===== src/rtl/intr_ctrl.sv =====
// Interrupt controller and register-bank sequencer for the jacaranda-8 core.
// Latches edge-triggered requests, masks them, takes the lowest-index eligible
// source at an instruction boundary and holds the interrupt bank until reti.
module intr_ctrl #(
  parameter int unsigned NSRC     = 4,
  parameter logic [7:0]  VEC_BASE = 8'hE0
) (
  input  logic            clock,
  input  logic            reset,
  input  logic [NSRC-1:0] irq_in,
  input  logic            mask_wr,
  input  logic [NSRC-1:0] mask_wdata,
  input  logic            instr_done,
  input  logic            reti,
  input  logic [7:0]      cur_pc,
  output logic            intr_take,
  output logic [7:0]      intr_vec,
  output logic            intr_en,
  output logic [7:0]      ret_pc,
  output logic [NSRC-1:0] pending,
  output logic [NSRC-1:0] mask,
  output logic [2:0]      active_id
);

  typedef enum logic [0:0] {StIdle, StService} state_e;

  state_e          r_state;
  logic [NSRC-1:0] r_irq_prev;
  logic [NSRC-1:0] r_pending;
  logic [NSRC-1:0] r_mask;
  logic            r_take;
  logic [7:0]      r_vec;
  logic            r_en;
  logic [7:0]      r_ret_pc;
  logic [2:0]      r_active_id;

  logic [NSRC-1:0] w_rise;
  logic [NSRC-1:0] w_eligible;
  logic [NSRC-1:0] w_clear;
  logic [2:0]      w_winner;
  logic            w_take_now;
  logic [7:0]      w_vec;

  // Edge detect, eligibility, fixed-priority pick and the take decision.
  always_comb begin
    w_rise     = irq_in & ~r_irq_prev;
    w_eligible = r_pending & r_mask;
    w_winner   = '0;
    // Scan from the top so the lowest set index wins.
    for (int i = NSRC - 1; i >= 0; i--) begin
      if (w_eligible[i]) w_winner = 3'(i);
    end
    w_take_now = (r_state == StIdle) && instr_done && (|w_eligible);
    w_vec      = VEC_BASE + {3'b000, w_winner, 2'b00};
    w_clear    = '0;
    for (int i = 0; i < NSRC; i++) begin
      w_clear[i] = w_take_now && (w_winner == 3'(i));
    end
  end

  // Single-process FSM with registered outputs; reset is synchronous, active-low.
  always_ff @(posedge clock) begin
    if (!reset) begin
      r_state     <= StIdle;
      // All ones so lines already high at release are not seen as edges.
      r_irq_prev  <= '1;
      r_pending   <= '0;
      r_mask      <= '0;
      r_take      <= 1'b0;
      r_vec       <= '0;
      r_en        <= 1'b0;
      r_ret_pc    <= '0;
      r_active_id <= '0;
    end else begin
      r_irq_prev <= irq_in;
      // A new edge in the clear cycle keeps the bit set.
      r_pending  <= (r_pending & ~w_clear) | w_rise;
      if (mask_wr) r_mask <= mask_wdata;
      r_take <= w_take_now;
      r_vec  <= w_take_now ? w_vec : 8'h00;
      unique case (r_state)
        StIdle: begin
          if (w_take_now) begin
            r_ret_pc    <= cur_pc;
            r_active_id <= w_winner;
            r_en        <= 1'b1;
            r_state     <= StService;
          end
        end
        StService: begin
          if (instr_done && reti) begin
            r_en        <= 1'b0;
            r_active_id <= '0;
            r_state     <= StIdle;
          end
        end
        default: r_state <= StIdle;
      endcase
    end
  end

  assign intr_take = r_take;
  assign intr_vec  = r_vec;
  assign intr_en   = r_en;
  assign ret_pc    = r_ret_pc;
  assign pending   = r_pending;
  assign mask      = r_mask;
  assign active_id = r_active_id;

endmodule

===== config.mk =====
export PLATFORM = ihp-sg13g2
export DESIGN_NAME = intr_ctrl
export DESIGN_NICKNAME = d
export VERILOG_FILES = /design/src/rtl/intr_ctrl.sv
export SDC_FILE = /design/constraint.sdc
export NUM_CORES = 1
export LEC_CHECK = 0
export ABC_AREA = 0
export BUFFER_PORTS_ARGS = -buffer_cell sg13g2_buf_2
export CORE_UTILIZATION = 50
export CTS_CLUSTER_DIAMETER = 200
export DETAILED_ROUTE_END_ITERATION = 12
export PLACE_DENSITY = 0.82
export SYNTH_ARGS = -nofsm -noshare
export SYNTH_HDL_FRONTEND = slang
export SYNTH_SLANG_ARGS = --single-unit

===== constraint.sdc =====
create_clock -name clock -period 1.6 [get_ports clock]
set_input_delay 0.08 -clock clock [delete_from_list [all_inputs] [get_ports clock]]
set_output_delay 0.08 -clock clock [all_outputs]
set_load 0.02 [all_outputs]

==> impl_metrics.py, run 1 <==
metrics = {
    "global_routing": {
        "grt_start_max_net_pins": 9,
        "grt_overflow": 0,
        "grtUsageTotal_pct": 6.21,
        "grt_pass1_wl_um": 6880,
        "antenna_found_initial": 0,
        "grt_pass1_vias": 1005,
    },
    "power_and_ir_drop": {
        "vdd_drop_max_mv": 5.56,
        "power.density_nw_per_um2": 441,
        "power.leakage_nw": 96.6,
    },
    "detailed_routing": {
        "viasPerCell": 4.93,
        "dr.first_iter.drc_count": 51,
        "routed_wl_um": 4400,
        "vias": 981,
        "drc": 0,
        "dr.pass1.iters": 4,
        "avgRoutedWirePerCell_um": 22.1,
        "drtAntennaViolNets": 0,
    },
    "critical_path": {
        "reg2reg_depth": 6,
        "r2r_start": "mask[0]",
        "critPathMaxFanout": 6,
        "end_kind": "register",
        "rr_endpoint": "ret_pc[7]",
        "crit_path_start_kind": "register",
        "cp.required_ns": 1.68,
        "reg2reg_slack_ns": 0.42,
        "arrival_ns": 1.26,
        "setup.worst_path.class": "reg -> reg",
    },
    "final_layout": {
        "fillerInstances": 233,
        "final_nets": 222,
        "final_cell_mix": "50 x buf_2, 28 x dfrbpq_1, 28 x tiehi",
        "num_antenna_cells": 0,
        "finish.utilization_pct": 67.3,
        "drive_above_1_share_pct": 25.6,
        "mostFrequentLayoutCell": "buf_2",
        "areaGrowthSynthToFinish_pct": 29.6,
        "seqCellArea_um2": 1370,
        "layoutNonFillerInstCount": 199,
        "multi_input_area_um2": 700,
    },
    "sta": {
        "clock_skew_ns": 0.00890,
        "finalHoldViolCount": 0,
        "finalSetupTns_ns": 0,
        "slew_headroom_pct": 90.5,
        "finalSetupViolations": 0,
        "min_period_ns": 1.18,
        "drv_fanout": 0,
        "fmax_mhz": 847,
        "setup_ws_ns": 0.420,
        "slew_viol_final": 0,
        "rsz0062_at_grt": "false",
        "post-route-period-util_pct": 73.8,
        "worstMarginPinSlew_ns": 0.239,
    },
    "clocking": {
        "ctsRootBufferMaster": "buf_2",
        "clockBufferDepth": 2,
        "cts_sinks": 28,
        "cts_resized": 0,
        "cts.clk_slew.worst_paths_ns": 0.08,
        "clock_latency_ns": 0.21,
        "cts_tree": "done",
        "htreeDepth": 2,
        "cts_setup_buffers": 0,
        "numCtsBuffers": 5,
    },
    "placement": {
        "place_ws_ns": 0.455,
        "placed_cells": 192,
        "dp_hpwl_um": 3590,
        "gp_congestion": 0.508,
        "port_buffers": 45,
    },
    "min_path": {
        "min_delay_path_depth": 3,
        "min_from": "cur_pc[3]",
        "hold_end": "ret_pc[3]",
        "hp-class": "in -> reg",
    },
    "logic_synthesis": {
        "netlist_area_um2": 2210,
        "synth_top_area_share_pct": 62.0,
        "ys_warn_count": 1,
        "synth_top_cell_by_area": "dfrbpq_1",
        "synth_cell_type_count": 22,
        "ys_seq_area_share_pct": 62.0,
        "synth.avg_cell_area_um2": 18.3,
        "netlist_instances": 121,
        "ys_seq_elements": 28,
        "yosys-top-cells-area": "dfrbpq_1 62%, nand2_1 5.6%, nand2b_1 5.3%",
    },
    "run_status": {
        "outcome": "finished, final reports clean",
    },
    "run": {
        "maxCapViolCount": 0,
    },
    "floorplanning": {
        "nWellTaps": 0,
        "pin_count": 50,
        "fp.dieH_um": 102,
        "die_x_um": 102,
        "start_util_pct": 52.0,
        "die_area_um2": 10300,
        "core.rowCount": 17,
        "coreArea_um2": 4260,
    },
}
## how the worst max path moves through the flow
stage                       start      endpoint  slack (ns)  depth (start not counted)
after detailed placement  mask[1]     ret_pc[7]        0.45                          6
after global routing      mask[0]     ret_pc[4]        0.30                          6
after CTS                 mask[0]     ret_pc[7]        0.42                          6
after global placement    mask[1]     ret_pc[7]        0.54                          6
after floorplan           mask[1]  active_id[0]        0.66                          5
final                     mask[0]     ret_pc[7]        0.42                          6
## area by class of cell
cell class / count / area share, %
Inverter: 6 / 1.14
Timing Repair Buffer: 53 / 16.9
Multi-Input combinational cell: 75 / 24.4
Sequential cell: 28 / 47.8
Tie cell: 32 / 8.10
Clock buffer: 5 / 1.58
## cell usage after synthesis, drive strengths merged
master,n
a21oi,9
dfrbpq,28
tiehi,1
mux2,3
inv,6
a21o,1
a22oi,6
nor2,2
nand2b,13
o21ai,4
nand4,2
nor3,1
tielo,1
nand3b,1
nand3,5
nor2b,4
buf,10
nand2,17
and2,7
## power breakdown
| part | switching, W | total [W] | internal (W) |
|---|---|---|---|
| clock network | 0.000135 | 0.000198 | 0.0000630 |
| registers | 0.0000104 | 0.000966 | 0.000955 |
| logic | 0.0000555 | 0.0000995 | 0.0000440 |
## per-layer routing
layer | track usage, % | vias up | wire (um)
Metal4 | 0 | 0 | 65
Metal1 | - | 542 | -
Metal5 | 0 | - | 0
Metal3 | 6.99 | 13 | 1450
Metal2 | 19.7 | 426 | 2890
## cell families (layout without fill, tap and decap cells)
family | Yosys count | in the layout | share of synthesized area (%)
AO/OA/AOI/OAI | 20 | 20 | 9.10
buffers and inverters | 16 | 64 | 5.66
flip-flops | 28 | 28 | 62.0
multiplexers | 3 | 3 | 2.46
other | 2 | 32 | 0.656
AND/OR/NAND/NOR | 52 | 52 | 20.1
## critical path: stages (launching register included)
cell	delay (ns)
dfrbpq_1	0.23
a22oi_1	0.22
a21oi_2	0.14
buf_1	0.14
buf_1	0.13
nand2b_1	0.10
a21oi_1	0.09
## state kept, by name (all words and copies together), names as in the netlist
register    cells
intr_take       1
pending         4
intr_vec        3
intr_en         1
mask            4
r_irq_prev      4
active_id       2
r_state         1
ret_pc          8
## metrics by stage
step	power (W)	cell area, um2	hold slack, ns
after floorplan	0.00104	2430	0.177
after global placement	0.00108	2790	0.246
after detailed placement	0.00108	2790	0.251
after CTS	0.00126	2830	0.0212
after global routing	0.00131	2870	0.0100
final	0.00126	2870	0.0345
## timing repair
item	in CTS	in global routing
hold buffers	0	2
setup endpoints to repair	0	0
endpoints found under the hold margin	0	2
Note: power is estimated with default switching activity, not from simulation.
==> inputs of run 2 (changes only) <==
--- a/config.mk
+++ b/config.mk
@@ -7,10 +7,10 @@
 export LEC_CHECK = 0
 export ABC_AREA = 0
 export BUFFER_PORTS_ARGS = -buffer_cell sg13g2_buf_2
-export CORE_UTILIZATION = 50
+export CORE_UTILIZATION = 49
 export CTS_CLUSTER_DIAMETER = 200
 export DETAILED_ROUTE_END_ITERATION = 12
-export PLACE_DENSITY = 0.82
+export PLACE_DENSITY = 0.8
 export SYNTH_ARGS = -nofsm -noshare
 export SYNTH_HDL_FRONTEND = slang
 export SYNTH_SLANG_ARGS = --single-unit
==> constraint.sdc (replaced) <==
create_clock -name clock -period 1.17 [get_ports clock]
set_input_delay 0.0585 -clock clock [delete_from_list [all_inputs] [get_ports clock]]
set_output_delay 0.0585 -clock clock [all_outputs]
set_load 0.02 [all_outputs]
==> run 2 against run 1 <==
Power rose by 37%; flip-flop and latch count did not move; critical path depth fell by 1; register-to-register slack got worse by 0.26 ns; clock skew fell by 0.00060 ns; critical path type unchanged; worst setup slack got worse by 0.26 ns; clock-buffer cell count did not move; worst hold slack got worse by 0.011 ns; sequential power rose by 37%; highest routed layer unchanged; critical endpoint unchanged.
==> impl_metrics.py, run 2 (synthesis gave the netlist of run 1 again) <==
metrics = {
    "floorplanning": {
        "pin_count": 50,
        "nWellTaps": 0,
        "die_area_um2": 10400,
        "start_util_pct": 51.6,
        "core.rowCount": 17,
        "coreArea_um2": 4290,
        "die_x_um": 102,
        "fp.dieH_um": 102,
    },
    "placement": {
        "dpl_cell_area_um2": 2800,
        "gp_congestion": 0.501,
        "dp_hpwl_um": 3550,
        "place_ws_ns": 0.184,
        "port_buffers": 45,
    },
    "clocking": {
        "clock_latency_ns": 0.20,
        "htreeDepth": 2,
        "cts_setup_buffers": 0,
        "clockBufferDepth": 2,
        "ctsRootBufferMaster": "buf_2",
        "cts_tree": "done",
        "cts_sinks": 28,
        "cts.clk_slew.worst_paths_ns": 0.07,
        "numCtsBuffers": 5,
    },
    "sta": {
        "rsz0062_at_grt": "false",
        "setup_ws_ns": 0.162,
        "post-route-period-util_pct": 86.1,
        "drv_fanout": 0,
        "finalSetupViolations": 0,
        "finalSetupTns_ns": 0,
        "slew_viol_final": 0,
        "finalHoldViolCount": 0,
        "clock_skew_ns": 0.00830,
        "worstMarginPinSlew_ns": 0.193,
        "slew_headroom_pct": 92.3,
        "fmax_mhz": 992,
        "min_period_ns": 1.01,
    },
    "critical_path": {
        "path_buf_inv": 1,
        "setup.worst_path.class": "reg -> reg",
        "worstPathCellList": "a22oi_1 > a21oi_2 > buf_1 > nand2b_1 > a21oi_1",
        "cp.required_ns": 1.25,
        "cp_slowest_cell": "dfrbpq_1",
        "reg2reg_slack_ns": 0.16,
        "arrival_ns": 1.09,
        "crit_path_start_kind": "register",
        "critPathTopFamily": "compound AO/OA/AOI/OAI gates",
        "r2r_start": "mask[2]",
        "end_kind": "register",
        "critPathMaxStageDelay_ns": 0.23,
        "critPathMaxFanout": 7,
        "crit_start": "mask[2]",
    },
    "detailed_routing": {
        "drc": 0,
        "routed_wl_um": 4510,
        "vias": 1016,
        "drtAntennaViolNets": 0,
        "avgRoutedWirePerCell_um": 21.9,
        "wl_metal2_um": 2950,
        "dr.first_iter.drc_count": 40,
        "viasPerCell": 4.93,
        "route.metal4.wl_um": 88,
        "wl_metal3_um": 1470,
        "routed.top_layer": "Metal4",
        "dr.pass1.iters": 4,
    },
    "final_layout": {
        "num_antenna_cells": 0,
        "areaGrowthSynthToFinish_pct": 34.4,
        "largest_reg_flops": 8,
        "drive_above_1_share_pct": 24.8,
        "mostFrequentLayoutCell": "buf_2",
        "final_area_um2": 2970,
        "final_nets": 229,
        "fillerInstances": 208,
        "final_cell_mix": "50 x buf_2, 28 x dfrbpq_1, 28 x tiehi",
    },
    "min_path": {
        "min_from": "irq_in[2]",
        "hp-class": "in -> reg",
    },
    "power_and_ir_drop": {
        "power.density_nw_per_um2": 583,
        "vdd_drop_max_mv": 3.79,
        "power.leakage_nw": 97.5,
    },
    "global_routing": {
        "grt_pass1_vias": 965,
        "grt_start_max_net_pins": 9,
        "grtUsageTotal_pct": 5.99,
        "antenna_found_initial": 0,
        "grt_pass1_wl_um": 6650,
        "grt_overflow": 0,
    },
    "run": {
        "maxCapViolCount": 0,
    },
    "run_status": {
        "outcome": "finished, final reports clean",
    },
}
[run 2: cell count changes in the layout (fill, tap and decap cells not counted)]
| cell | before | now |
|---|---|---|
| dlygate4sd3_1 | 2 | 8 |
| buf_1 | 6 | 7 |
[run 2: metal layers]
| layer | up-vias | global-route usage [%] |
|---|---|---|
| Metal5 | - | 0 |
| Metal4 | 0 | 0 |
| Metal3 | 20 | 6.71 |
| Metal2 | 443 | 19.0 |
| Metal1 | 553 | - |
[run 2: area by class of cell]
| class | instances | area, um2 | share of cell area, % |
|---|---|---|---|
| multi-input cells | 75 | 700 | 23.6 |
| tie cells | 32 | 232 | 7.81 |
| inverters | 6 | 32.7 | 1.10 |
| repair buffers | 60 | 590 | 19.8 |
| clock buffers | 5 | 45.4 | 1.53 |
| flip-flops and latches | 28 | 1370 | 46.2 |
[run 2: per-stage QoR]
stage / total power [W] / util (%) / instances / hold slack (ns)
2_1_floorplan: 0.00142 / - / 151 / 0.155
3_3_place_gp: 0.00147 / 65.2 / 193 / 0.224
3_5_place_dp: 0.00148 / 65.2 / 193 / 0.230
4_1_cts: 0.00172 / 66.3 / 198 / 0.00755
5_1_grt: 0.00179 / 69.3 / 206 / 0.00344
6_report: 0.00173 / 69.3 / 206 / 0.0238
[run 2: final timing paths]
check | endpoint | cells after the start
worst min register to register | ret_pc[6] | 2
worst min-delay path | r_irq_prev[2] | 2
worst max register to register | ret_pc[7] | 5
worst max-delay path | ret_pc[7] | 5
[run 2: report_power, final]
part	switching, W	internal (W)
combinational	0.0000771	0.0000711
clock	0.000178	0.0000861
sequential	0.0000146	0.00131
[run 2: what timing repair did]
item | 4_1_cts | 5_1_grt
resized for setup | 0 | 0
endpoints found under the hold margin | 0 | 8
hold buffers | 0 | 8
[run 2: worst reg2reg max path, delay by kind of cell, from the launching register on]
kind | cells | stage delay [ns]
and+or+nand+nor | 1 | 0.10
buffers and inverters | 1 | 0.15
AOI/OAI and AO/OA | 3 | 0.40
DFF | 1 | 0.23
==> inputs of run 3 (changes only) <==
--- a/config.mk
+++ b/config.mk
@@ -7,10 +7,11 @@
 export LEC_CHECK = 0
 export ABC_AREA = 0
 export BUFFER_PORTS_ARGS = -buffer_cell sg13g2_buf_2
-export CORE_UTILIZATION = 49
+export CORE_UTILIZATION = 50
 export CTS_CLUSTER_DIAMETER = 200
 export DETAILED_ROUTE_END_ITERATION = 12
-export PLACE_DENSITY = 0.8
+export PLACE_DENSITY = 0.82
+export SKIP_LAST_GASP = 1
 export SYNTH_ARGS = -nofsm -noshare
 export SYNTH_HDL_FRONTEND = slang
 export SYNTH_SLANG_ARGS = --single-unit
==> constraint.sdc (replaced) <==
create_clock -name clock -period 1.3 [get_ports clock]
set_input_delay 0.065 -clock clock [delete_from_list [all_inputs] [get_ports clock]]
set_output_delay 0.065 -clock clock [all_outputs]
set_load 0.02 [all_outputs]
==> run 3 against run 2 <==
Register-to-register slack improved by 0.14 ns; sequential power shrank 9.8%; combinational power is 16% lower; critical endpoint is now ret_pc[4].
==> impl_metrics.py, run 3 (synthesis gave the netlist of run 1 again) <==
metrics = {
    "floorplanning": {
        "fp.dieH_um": 102,
        "start_util_pct": 52.0,
        "die_area_um2": 10300,
        "coreArea_um2": 4260,
        "nWellTaps": 0,
        "die_x_um": 102,
        "pin_count": 50,
        "core.rowCount": 17,
    },
    "sta": {
        "rsz0062_at_grt": "false",
        "finalSetupTns_ns": 0,
        "post-route-period-util_pct": 76.9,
        "finalHoldViolCount": 0,
        "drv_fanout": 0,
        "slew_headroom_pct": 91.7,
        "clock_skew_ns": 0.00429,
        "setup_ws_ns": 0.301,
        "fmax_mhz": 1000,
        "worstMarginPinSlew_ns": 0.209,
        "min_period_ns": 0.999,
        "finalSetupViolations": 0,
        "slew_viol_final": 0,
    },
    "power_and_ir_drop": {
        "netSwitchingFraction_pct": 15.3,
        "vdd_drop_max_mv": 7.14,
        "comb_power_share_pct": 8.1,
        "p_sw_w": 0.000236,
        "seqPwrFrac_pct": 76.8,
        "pwr-share-clk_pct": 15.1,
        "power.density_nw_per_um2": 533,
        "power.leakage_nw": 98.3,
        "internal_power_w": 0.00131,
    },
    "global_routing": {
        "grt_pass1_vias": 966,
        "grt_overflow": 0,
        "grt_start_max_net_pins": 9,
        "grt_pass1_wl_um": 6470,
        "grtUsageTotal_pct": 5.72,
        "antenna_found_initial": 0,
    },
    "final_layout": {
        "mostFrequentLayoutCell": "buf_2",
        "final_area_um2": 2910,
        "num_antenna_cells": 0,
        "areaGrowthSynthToFinish_pct": 31.4,
        "fillerInstances": 213,
        "final_cell_mix": "50 x buf_2, 28 x dfrbpq_1, 28 x tiehi",
        "seqCellArea_um2": 1370,
        "final_nets": 225,
        "largest_reg_flops": 8,
        "multi_input_area_um2": 700,
        "finish.utilization_pct": 68.3,
        "drive_above_1_share_pct": 25.2,
    },
    "detailed_routing": {
        "dr.first_iter.drc_count": 62,
        "viasPerCell": 4.76,
        "drc": 0,
        "vias": 961,
        "dr.pass1.iters": 4,
        "routed_wl_um": 4180,
        "avgRoutedWirePerCell_um": 20.7,
        "drtAntennaViolNets": 0,
    },
    "critical_path": {
        "arrival_ns": 1.07,
        "cp.required_ns": 1.37,
        "setup.worst_path.class": "reg -> reg",
        "crit_path_start_kind": "register",
        "reg2reg_depth": 5,
        "critPathMaxFanout": 7,
        "end_kind": "register",
    },
    "clocking": {
        "ctsRootBufferMaster": "buf_2",
        "clockBufferDepth": 2,
        "cts_setup_buffers": 0,
        "cts_tree": "done",
        "cts.clk_slew.worst_paths_ns": 0.07,
        "cts_sinks": 28,
        "numCtsBuffers": 5,
        "htreeDepth": 2,
        "clock_latency_ns": 0.19,
    },
    "placement": {
        "port_buffers": 45,
        "dpl_cell_area_um2": 2800,
        "place_ws_ns": 0.332,
        "gp_congestion": 0.508,
        "dp_hpwl_um": 3450,
    },
    "run_status": {
        "outcome": "finished, final reports clean",
    },
    "min_path": {
        "hp-class": "in -> reg",
        "min_delay_path_depth": 3,
    },
    "run": {
        "maxCapViolCount": 0,
    },
}
[run 3: cell type report]
type | count | area share [%]
Clock buffer | 5 | 1.56
Inverter | 6 | 1.12
Multi-Input combinational cell | 75 | 24.1
Sequential cell | 28 | 47.2
Tie cell | 32 | 7.99
Timing Repair Buffer | 56 | 18.0
[run 3: critical path, stage by stage, from the launching register on]
cell and delay (ns):
dfrbpq_1 0.23, a22oi_1 0.15, a21oi_2 0.16, buf_1 0.15, nand2b_1 0.11, a21oi_1 0.09
[run 3: per-stage QoR]
stage          hold slack [ns]  instances  total power [W]
2_1_floorplan            0.162        151          0.00128
3_3_place_gp             0.232        193          0.00132
3_5_place_dp             0.233        193          0.00133
4_1_cts                 0.0151        198          0.00155
5_1_grt                0.00492        202          0.00160
6_report                0.0318        202          0.00155
[run 3: worst paths after layout]
kind	from	to	slack, ns
hold / removal	cur_pc[6]	ret_pc[6]	0.03
setup reg to reg	mask[2]	ret_pc[4]	0.30
hold reg to reg	ret_pc[5]	ret_pc[5]	0.31
setup / recovery	mask[2]	ret_pc[4]	0.30
[run 3: what timing repair did]
action	in CTS	in global routing
hold endpoints to repair	0	4
hold buffers	0	4
gates resized for setup	0	0
[run 3: per-layer routing]
layer / share of wire (%) / up-vias / GRT usage, % / wire length, um
Metal1: - / 547 / - / -
Metal2: 65 / 400 / 17.6 / 2720
Metal3: 33 / 14 / 6.85 / 1400
Metal4: 1.5 / 0 / 0 / 64
Metal5: 0 / - / 0 / 0
[run 3: power by group through the flow]
stage	logic, W	registers (W)	clock network (W)
2_1_floorplan	0.0000589	0.00122	0
3_3_place_gp	0.000113	0.00121	0
3_5_place_dp	0.000116	0.00121	0
4_1_cts	0.000116	0.00119	0.000248
5_1_grt	0.000137	0.00119	0.000282
6_report	0.000125	0.00119	0.000234
